--- src/rtl/spi_pkg.sv ---
// Shared types and helpers for the SPI transaction sequencer.
package spi_pkg;

  localparam int unsigned DEFAULT_DATA_WIDTH = 8;

  typedef enum logic [2:0] {
    IDLE,
    LAUNCH,
    WAIT_BUSY,
    WAIT_DONE,
    STORE
  } seq_state_t;

  // Slave-id width; a single slave still gets one bit so ports never collapse.
  function automatic int unsigned calc_sid_w(input int unsigned num_cs);
    if (num_cs > 32'd1) return $clog2(num_cs);
    return 32'd1;
  endfunction

endpackage

--- src/rtl/spi_sync_fifo.sv ---
// Single-clock FIFO with extra-MSB pointers; push ignored when full, pop ignored when empty.
module spi_sync_fifo #(
  parameter  int unsigned WIDTH = 8,
  parameter  int unsigned DEPTH = 4,
  localparam int unsigned AW    = $clog2(DEPTH),
  localparam int unsigned PW    = AW + 1
) (
  input  logic             clk,
  input  logic             rst,
  input  logic             push,
  input  logic             pop,
  input  logic [WIDTH-1:0] din,
  output logic [WIDTH-1:0] dout,
  output logic             full,
  output logic             empty,
  output logic [PW-1:0]    level
);

  logic [WIDTH-1:0] r_mem [DEPTH];
  logic [PW-1:0]    r_wr_ptr;
  logic [PW-1:0]    r_rd_ptr;
  logic             w_push;
  logic             w_pop;

  assign full   = (r_wr_ptr[AW] != r_rd_ptr[AW]) && (r_wr_ptr[AW-1:0] == r_rd_ptr[AW-1:0]);
  assign empty  = (r_wr_ptr == r_rd_ptr);
  assign level  = r_wr_ptr - r_rd_ptr;
  assign w_push = push & ~full;
  assign w_pop  = pop & ~empty;
  assign dout   = r_mem[r_rd_ptr[AW-1:0]];

  always_ff @(posedge clk or posedge rst) begin
    if (rst) begin
      r_wr_ptr <= '0;
      r_rd_ptr <= '0;
    end else begin
      if (w_push) r_wr_ptr <= r_wr_ptr + PW'(1);
      if (w_pop)  r_rd_ptr <= r_rd_ptr + PW'(1);
    end
  end

  always_ff @(posedge clk) begin
    if (w_push) r_mem[r_wr_ptr[AW-1:0]] <= din;
  end

endmodule

--- src/rtl/spi_txn_sequencer.sv ---
// Queues SPI commands, launches them one at a time to the SPI master and queues tagged responses.
// Optional per-transaction watchdog enabled by defining SPI_SEQ_TIMEOUT_EN.
module spi_txn_sequencer
  import spi_pkg::*;
#(
  parameter  int unsigned DATA_WIDTH     = DEFAULT_DATA_WIDTH,
  parameter  int unsigned NUM_CS         = 1,
  parameter  int unsigned FIFO_DEPTH     = 4,
  parameter  int unsigned TIMEOUT_CYCLES = 1024,
  localparam int unsigned SID_W          = calc_sid_w(NUM_CS),
  localparam int unsigned LVL_W          = $clog2(FIFO_DEPTH) + 1
) (
  input  logic                  clk,
  input  logic                  rst,
  input  logic                  cmd_valid,
  output logic                  cmd_ready,
  input  logic [DATA_WIDTH-1:0] cmd_data,
  input  logic [SID_W-1:0]      cmd_slave,
  output logic                  rsp_valid,
  input  logic                  rsp_ready,
  output logic [DATA_WIDTH-1:0] rsp_data,
  output logic [SID_W-1:0]      rsp_slave,
  output logic                  spi_start,
  output logic [DATA_WIDTH-1:0] spi_tx_data,
  output logic [SID_W-1:0]      spi_slave_id,
  input  logic                  spi_ready,
  input  logic [DATA_WIDTH-1:0] spi_rx_data,
  output logic                  busy,
  output logic [LVL_W-1:0]      cmd_level,
  output logic [LVL_W-1:0]      rsp_level,
  output logic                  err_timeout
);

  localparam int unsigned ENT_W = DATA_WIDTH + SID_W;

  if (FIFO_DEPTH < 2 || (FIFO_DEPTH & (FIFO_DEPTH - 1)) != 0 || TIMEOUT_CYCLES < 2) begin : g_param_check
    $error("spi_txn_sequencer: FIFO_DEPTH must be a power of 2 >= 2 and TIMEOUT_CYCLES >= 2");
  end

  seq_state_t             r_state;
  seq_state_t             w_next;
  logic                   r_spi_start;
  logic                   r_busy;
  logic [DATA_WIDTH-1:0]  r_tx_data;
  logic [SID_W-1:0]       r_slave_id;
  logic                   w_cmd_full;
  logic                   w_cmd_empty;
  logic                   w_rsp_full;
  logic                   w_rsp_empty;
  logic                   w_cmd_push;
  logic                   w_cmd_pop;
  logic                   w_rsp_push;
  logic                   w_rsp_pop;
  logic                   w_tmo;
  logic [ENT_W-1:0]       w_cmd_head;
  logic [ENT_W-1:0]       w_rsp_head;

  assign w_cmd_push = cmd_valid & ~w_cmd_full;
  assign w_rsp_pop  = rsp_ready & ~w_rsp_empty;

  spi_sync_fifo #(.WIDTH(ENT_W), .DEPTH(FIFO_DEPTH)) u_cmd_fifo (
    .clk   (clk),
    .rst   (rst),
    .push  (w_cmd_push),
    .pop   (w_cmd_pop),
    .din   ({cmd_data, cmd_slave}),
    .dout  (w_cmd_head),
    .full  (w_cmd_full),
    .empty (w_cmd_empty),
    .level (cmd_level)
  );

  spi_sync_fifo #(.WIDTH(ENT_W), .DEPTH(FIFO_DEPTH)) u_rsp_fifo (
    .clk   (clk),
    .rst   (rst),
    .push  (w_rsp_push),
    .pop   (w_rsp_pop),
    .din   ({spi_rx_data, r_slave_id}),
    .dout  (w_rsp_head),
    .full  (w_rsp_full),
    .empty (w_rsp_empty),
    .level (rsp_level)
  );

  assign cmd_ready               = ~w_cmd_full;
  assign rsp_valid               = ~w_rsp_empty;
  assign {rsp_data, rsp_slave}   = w_rsp_head;
  assign spi_start               = r_spi_start;
  assign spi_tx_data             = r_tx_data;
  assign spi_slave_id            = r_slave_id;
  assign busy                    = r_busy;

  // Launch only with a free rsp slot, so the STORE push can never be refused.
  always_comb begin
    w_next     = r_state;
    w_cmd_pop  = 1'b0;
    w_rsp_push = 1'b0;
    unique case (r_state)
      IDLE: begin
        if (!w_cmd_empty && !w_rsp_full && spi_ready) begin
          w_next    = LAUNCH;
          w_cmd_pop = 1'b1;
        end
      end
      LAUNCH:    w_next = WAIT_BUSY;
      WAIT_BUSY: if (!spi_ready) w_next = WAIT_DONE;
      WAIT_DONE: if (spi_ready)  w_next = STORE;
      STORE: begin
        w_rsp_push = 1'b1;
        w_next     = IDLE;
      end
      default:   w_next = IDLE;
    endcase
    if (w_tmo) w_next = IDLE;
  end

  always_ff @(posedge clk or posedge rst) begin
    if (rst) begin
      r_state     <= IDLE;
      r_spi_start <= 1'b0;
      r_busy      <= 1'b0;
      r_tx_data   <= '0;
      r_slave_id  <= '0;
    end else begin
      r_state     <= w_next;
      r_spi_start <= (w_next == LAUNCH);
      r_busy      <= (w_next != IDLE);
      if (w_cmd_pop) {r_tx_data, r_slave_id} <= w_cmd_head;
    end
  end

`ifdef SPI_SEQ_TIMEOUT_EN
  localparam int unsigned TMO_W = $clog2(TIMEOUT_CYCLES) + 1;

  logic [TMO_W-1:0] r_tmo_cnt;
  logic             r_err_timeout;
  logic             w_in_wait;

  assign w_in_wait   = (r_state == WAIT_BUSY) || (r_state == WAIT_DONE);
  assign w_tmo       = w_in_wait && (r_tmo_cnt == TMO_W'(TIMEOUT_CYCLES - 1));
  assign err_timeout = r_err_timeout;

  // Counts wait cycles of the current transaction; cleared whenever outside the wait states.
  always_ff @(posedge clk or posedge rst) begin
    if (rst) begin
      r_tmo_cnt     <= '0;
      r_err_timeout <= 1'b0;
    end else begin
      r_err_timeout <= w_tmo;
      if (w_in_wait && !w_tmo) r_tmo_cnt <= r_tmo_cnt + TMO_W'(1);
      else                     r_tmo_cnt <= '0;
    end
  end
`else
  assign w_tmo       = 1'b0;
  assign err_timeout = 1'b0;
`endif

endmodule

--- config.mk ---
export PLATFORM = asap7
export DESIGN_NAME = spi_txn_sequencer
export DESIGN_NICKNAME = d
export VERILOG_FILES = /design/src/rtl/spi_pkg.sv /design/src/rtl/spi_sync_fifo.sv /design/src/rtl/spi_txn_sequencer.sv
export SDC_FILE = /design/constraint.sdc
export NUM_CORES = 1
export LEC_CHECK = 0
export ABC_AREA = 1
export BUFFER_PORTS_ARGS = -buffer_cell BUFx2_ASAP7_75t_R
export CAP_MARGIN = 20
export CORE_MARGIN = 0.75
export CORE_UTILIZATION = 40
export CORNER = BC
export CTS_CLUSTER_DIAMETER = 10
export CTS_CLUSTER_SIZE = 14
export DETAILED_ROUTE_END_ITERATION = 7
export GPL_ROUTABILITY_DRIVEN = 0
export GPL_TIMING_DRIVEN = 0
export PLACE_DENSITY = 0.63
export SLEW_MARGIN = 40
export SYNTH_ARGS = -nofsm -noshare
export SYNTH_HDL_FRONTEND = slang
export SYNTH_SLANG_ARGS = --single-unit
--- constraint.sdc ---
# times in ps, capacitances in fF
create_clock -name clk -period 277 [get_ports clk]
set_input_delay 27.7 -clock clk [delete_from_list [all_inputs] [get_ports clk]]
set_output_delay 27.7 -clock clk [all_outputs]
set_load 0.5 [all_outputs]
==> metrics.txt, run 1 <==
Syn Inst Count 549; TritonCTS Sinks 98; power density cells 36900 nW/µm²; Post-Synthesis Cell Area 74.1 µm²; Hold Crit Start spi_ready; Worst Hold Class in -> reg; reg2reg path depth 7; Switching Share 39.8%; row count 50; synth unique cells 25; setup_tns 0 ps; Vias 4885; root buf cell BUFx4; M2 Use GR 17.3%; Avg Inst Size Synth 0.135 µm²; Final Setup Violations 0; First DRT Iteration DRCs 80; critical path fanouts, max 10; Initial Util 40.5%; placed cell area 81.7 µm²; mean number of vias per cell 6.46; fin area 85.2 µm²; Critical Path RT 249 ps; max incr delay on CP 55 ps; sequential area share after synthesis 41.6%; fmax 3880 MHz; Max stage delay cell, worst path DFFASRHQNx1; grt total ovfl 0; first-pass GRT wire length 2.32 mm; RSZ-0062 raised after global routing false; I/O pins 51; WS Path Type reg -> out; M4 Wirelength 97 µm; R2R setup slack 34 ps; Overall Global Routing Usage 8.07%; crit path cell chain INVx1 -> BUFx2 -> NAND2x1 -> FAx1 -> XNOR2x2 -> BUFx2; number of global-route vias before repair 4756; M3 wire length 751 µm; Post-Route WL 1.45 mm; Worst Hold Depth 3; placed insts 723; Core ar. 183 µm²; sw power 1.25 mW; Slew @ Worst Pin 165 ps; wire per inst 1.92 µm; worst-skew pair later-pin latency 51 ps; Hold EP r_state[1]; P&R area growth vs syn 15.1%; TritonCTS clock tree built; # port buffers 49; leakage power 47.2 nW; crit end category output port; CP startpoint kind flop; Die Height 15.1 µm; die area 228 µm²; Final Hold Fails 0; Post-DRT Antenna Nets 0; Crit path top cell by count BUFx2; Slew HR 48.5%; Flop pwr share 35.0%; CTS max path bufs 2; DRC 0; # diodes 0; # resized after CTS 0; Clock power frac 11.9%; combinational share of power 53.1%; FF-to-FF Start u_cmd_fifo.r_rd_ptr[1]; status complete, no violations; CTS Buf Count 9; synth warn 1; DRT Pass-1 Iters 4; M3 Track Usage GR 17.2%; M2 WL 556 µm; VDD IR max 0.00756 V; critical path data arrival time 230 ps; die width 15.1 µm; Most Crowded Layer GR M2; H-tree depth 3; grt M4 use 2.19%; Reg2Reg Capture Point u_cmd_fifo.r_wr_ptr[1]; share of layout cells above drive strength 1 25.0%; largest net degree at the start of global routing 27; clock slew at reported path FFs 22 ps; Cell Count, Final, Fillers Out 756; final max-slew violation count 0; MaxCap Viol Count 0; internal cell power 1.89 mW; period utilization 93.0%; Final min period 258 ps; synthesized flop and latch total 98; Final HPWL DP 1.04 mm; final net count 675; Fin Clk Skew 4.45 ps
worst max-delay path by stage:
stage / from / to / slack [ps] / cells after the start
after floorplan: u_cmd_fifo.r_rd_ptr[1] / u_cmd_fifo.r_wr_ptr[1] / 57 / 7
after global placement: u_cmd_fifo.r_rd_ptr[1] / u_cmd_fifo.r_mem[3][8] / 41 / 8
after detailed placement: u_cmd_fifo.r_rd_ptr[1] / u_cmd_fifo.r_mem[3][8] / 38 / 8
after CTS: u_cmd_fifo.r_rd_ptr[0] / cmd_level[2] / 18 / 6
after global routing: u_cmd_fifo.r_rd_ptr[0] / cmd_level[2] / 10 / 6
final: u_cmd_fifo.r_rd_ptr[0] / cmd_level[2] / 19 / 6
metrics by stage:
stage                     utilization, %  worst slack, ps  hold slack, ps  power (mW)
after floorplan                        -             57.3            28.4        2.49
after global routing                46.6             10.0            2.10        3.26
after global placement              44.6             40.9            35.8        2.78
after CTS                           46.6             18.2            1.91        3.16
after detailed placement            44.6             38.2            36.2        2.80
final                               46.6             19.3            3.85        3.14
worst max-delay path: cells and delay by family (launching register included):
kind	cells	cell delay, ps
buf+inv	3	63
fa+ha+maj	1	19
simple gates	1	13
flops	1	55
xor+xnor	1	29
cell families (layout without fill, tap and decap cells):
logic type,Yosys count,after routing,synth area share [%]
fa+ha+maj,2,2,0.551
buf+inv,106,188,8.25
compound gates,173,173,24.8
other cells,2,27,0.118
flops,98,98,41.6
simple gates,147,147,20.1
xor+xnor,21,21,4.55
final cells by class:
class | instances | area (µm²)
repair buffers | 66 | 4.81
inverters | 78 | 3.41
plain buffers | 28 | 2.70
multi-input cells | 343 | 37.0
clock inverters | 3 | 0.510
flip-flops and latches | 98 | 30.9
well taps | 100 | 2.92
clock buffers | 13 | 1.84
tie cells | 27 | 1.18
fillers | 934 | 97.7
repair_timing:
action,4_1_cts,5_1_grt
setup buffers,0,0
endpoints found under the hold margin,60,0
hold buffers,17,0
flip-flops by register name, indices dropped and copies added (netlist names):
register / flops
busy: 1
u_rsp_fifo.r_mem: 36
u_cmd_fifo.r_rd_ptr: 3
u_cmd_fifo.r_mem: 36
spi_start: 1
spi_tx_data: 8
spi_slave_id: 1
u_rsp_fifo.r_rd_ptr: 3
u_rsp_fifo.r_wr_ptr: 3
u_cmd_fifo.r_wr_ptr: 3
r_state: 3
Yosys cell counts, drive strengths merged:
library cell,number,area [µm²]
INV,78,3.41
DFFHQN,72,21.0
AO21,66,5.77
NOR2,62,5.72
OAI21,50,5.83
NAND2,43,4.17
AOI21,38,4.43
BUF,28,2.70
DFFASRHQN,26,9.86
NAND3,18,2.89
XOR2,13,2.08
AND3,12,1.05
AND2,11,0.962
OA21,10,1.02
AOI22,9,1.31
XNOR2,8,1.28
FA,2,0.408
AND4,1,0.102
TIEHI,1,0.0437
TIELO,1,0.0437
metal layers:
| metal | part of all wire, % | vias up |
|---|---|---|
| M7 | 0 | - |
| M6 | 0 | 0 |
| M5 | 2.9 | 0 |
| M4 | 6.7 | 56 |
| M3 | 52 | 211 |
| M2 | 38 | 2689 |
| M1 | - | 1929 |
power by group through the flow:
stage	Sequential [mW]	Clock (mW)	Combinational, mW
2_1_floorplan	1.11	0	1.38
3_3_place_gp	1.12	0	1.66
3_5_place_dp	1.13	0	1.67
4_1_cts	1.10	0.378	1.68
5_1_grt	1.12	0.392	1.75
6_report	1.10	0.373	1.67
cell usage in the layout, fill, tap and decap left out, types with 2 or more instances in the layout:
master	netlist	final
DFFASRHQNx1	26	26
AOI21x1	38	38
NAND2x2	7	7
FAx1	2	2
NOR2x2	5	5
XNOR2x2	8	8
NOR2x1	57	57
AND3x1	12	12
TIEHIx1	1	26
OAI21x1	50	50
BUFx4	0	9
NAND3x1	18	18
AO21x1	66	66
AOI22x1	9	9
OA21x2	10	10
BUFx6f	3	3
BUFx12f	2	2
AND2x2	11	11
BUFx3	4	4
DFFHQNx1	72	72
XOR2x2	13	13
BUFx2	19	86
INVx1	78	78
NAND2x1	36	36
Power figures use the tool's default switching activity.
==> run 2, diff against run 1 <==
Settings changed: SYNTH_HIERARCHICAL from default to 1, SYNTH_MINIMUM_KEEP_SIZE from default to 0.
==> metrics.txt, run 2 <==
status complete, no violations; sequential area share after synthesis 32.0% (-9.6 points); share of layout cells above drive strength 1 28.2% (+3.2 points); critical path fanouts, max 10 (unchanged); final net count 791 (+17%); I/O pins 51 (unchanged); root buf cell BUFx4; R2R setup slack 15 ps (-19 ps); filler instances 1212 (+30%); commonest non-fill, non-tap cells in the layout INVx1, OAI21x1, BUFx2; primary flip-flop cell chosen by synthesis mapping DFFHQNx1; DRC 0 (unchanged); Crit path top cell by count NOR2x1; leakage power 61.2 nW (+30%); Core ar. 239 µm² (+30%); DRT Pass-1 Iters 4 (unchanged); Final Setup Violations 0 (unchanged); # diodes 0 (unchanged); Pwr Total 3.94 mW (+25%); Critical Path RT 314 ps (+65 ps); MaxCap Viol Count 0 (unchanged); CP startpoint kind flop; count leader, synth INVx1; P&R area growth vs syn 9.33%; Synth area leader DFFHQNx1; number of global-route vias before repair 5140 (+8.1%); Post-synth top cells INVx1, OAI21x1, NAND2x1; commonest non-fill, non-tap cell in the layout INVx1; crit path cell chain XNOR2x2 -> NAND2x1 -> NOR2x1 -> NOR2x1 -> NAND2x1 -> NOR2x1 -> INVx1 -> AOI21x1 -> XOR2x2; max incr delay on CP 62 ps (+7 ps); setup_tns 0 ps (unchanged); Post-CTS Setup Inserts 0 (unchanged); critical path data arrival time 299 ps (+69 ps); RSZ-0062 raised after global routing false; VDD IR max 0.0133 V (+76%); grt total ovfl 0 (unchanged); top post-synthesis cells by area DFFHQNx1, NAND3x2, OAI21x1, DFFASRHQNx1, NAND3x1; clock slew at reported path FFs 25 ps (+3 ps); Slew HR 70.8% (+22 points); final max-slew violation count 0 (unchanged); Worst Hold Class in -> reg; Final min period 262 ps (+4.24 ps); Initial Util 40.4% (-0.12 points); die width 17.0 µm (+13%); Avg Inst Size Synth 0.139 µm² (+2.7%); first-pass GRT wire length 2.67 mm (+15%); Fin Clk Skew 5.06 ps (+0.606 ps); crit end category flop; top cell type's share of synthesized area 21.8% (-6.5 points); Final HPWL DP 1.24 mm (+19%); largest net degree at the start of global routing 18 (-33%); # port buffers 32 (-35%); synth warn 34 (+33); Post-Route WL 1.67 mm (+15%); TritonCTS Sinks 98 (unchanged); wire per inst 1.88 µm (-1.8%); Final Hold Fails 0 (unchanged); CTS max path bufs 2 (unchanged); TritonCTS clock tree built; synthesized flop and latch total 98 (unchanged); Post-DRT Antenna Nets 0 (unchanged); period utilization 94.6% (+1.5 points); Overall Global Routing Usage 7.44% (-0.63 points); ys async rst share 26.5% (unchanged); # resized after CTS 0 (unchanged); power density cells 37400 nW/µm² (+1.4%); row count 57 (+14%); Syn Inst Count 695 (+27%); mean number of vias per cell 6.16 (-4.6%); Max stage delay cell, worst path DFFASRHQNx1; fmax 3820 MHz (-1.6%); H-tree depth 3 (unchanged); Post-Synthesis Cell Area 96.3 µm² (+30%); Die Height 17.0 µm (+13%); synth unique cells 26 (+4.0%); First DRT Iteration DRCs 63 (-21%); CTS Buf Count 9 (unchanged); WS Path Type reg -> reg; Slew @ Worst Pin 93.3 ps (-71.6 ps); die area 290 µm² (+27%); worst-skew pair later-pin latency 51 ps (about the same); Vias 5459 (+12%)
==> run 2: cell types whose count changed in the layout (fill, tap and decap cells not counted), sizes merged, moves of 10 or more <==
cell and delta:
OAI21 +39, NAND2 +71, AOI21 -31, AND3 -11
OA21 -10, INV +41, NAND3 +64, NOR2 -39
==> run 2: kinds of logic (layout without fill, tap and decap cells) <==
| kind of cell | after synthesis | in the layout | synth area share (%) |
|---|---|---|---|
| AND/OR/NAND/NOR | 228 | 228 | 34.5 |
| buffers and inverters | 175 | 229 | 11.3 |
| AO/OA/AOI/OAI | 168 | 168 | 18.2 |
| flip-flops | 98 | 98 | 32.0 |
| XOR/XNOR | 20 | 20 | 3.33 |
| other | 4 | 27 | 0.182 |
| adder cells (fa/ha/maj) | 2 | 2 | 0.424 |
==> run 2: layout make-up <==
type                            count  area, µm²  area share [%]
Multi-Input combinational cell    418       54.4            51.6
Sequential cell                    98       30.9            29.3
Buffer                             59       5.83            5.54
Inverter                          116       5.07            4.82
Tap cell                          114       3.32            3.16
Timing Repair Buffer               38       2.77            2.63
Clock buffer                       11       1.43            1.36
Tie cell                           27       1.18            1.12
Clock inverter                      5      0.452           0.429
==> run 2: repair_timing <==
item                       in CTS  in global routing
setup endpoints to repair       0                  0
hold endpoints to repair       31                  2
hold buffers                    4                  2
==> run 2: critical path: cells and delay by family (launching register included) <==
family	cells	cell delay, ps
xor gates and xnor gates	2	60
and+or+nand+nor	5	89
buffers and inverters	1	11
DFF	1	62
AOI/OAI and AO/OA	1	22
==> run 2: stage by stage <==
stage / instances / setup WS, ps / util (%) / instance area, µm² / hold slack [ps]
floorplan: 718 / 40.1 / - / 97.3 / 25.3
detailed placement: 864 / 19.3 / 43.2 / 103 / 40.7
global placement: 864 / 19.5 / 43.2 / 103 / 41.1
finish: 886 / 15.1 / 44.1 / 105 / 2.78
global route: 886 / 4.25 / 44.1 / 105 / 0.249
CTS: 884 / 15.1 / 44.1 / 105 / 1.00
==> run 2: worst paths after layout <==
| kind | startpoint | to | cells after the start |
|---|---|---|---|
| max reg2reg | u_cmd_fifo/r_rd_ptr[1] | u_cmd_fifo/r_rd_ptr[0] | 9 |
| min in group asynchronous | rst | busy | 3 |
| min reg2reg | u_rsp_fifo/r_mem[1][6] | u_rsp_fifo/r_mem[1][6] | 3 |
| max in group asynchronous | rst | spi_tx_data[7] | 3 |
| min | cmd_data[4] | u_cmd_fifo/r_mem[3][5] | 3 |
| max | u_cmd_fifo/r_rd_ptr[1] | u_cmd_fifo/r_rd_ptr[0] | 9 |
==> run 2: power by group <==
part / switching, mW / leakage (nW) / internal, mW
Clock: 0.199 / 1.53 / 0.143
Sequential: 0.157 / 13.5 / 0.953
Combinational: 1.50 / 46.2 / 0.985
Total: 1.86 / 61.2 / 2.08
==> run 2: routing by layer <==
layer,vias up,track usage (%),wire [µm]
M7,-,0,0
M6,0,0,0
M5,0,1.29,27
M4,32,1.56,77
M3,170,14.9,829
M2,3018,18.5,732
M1,2239,-,-
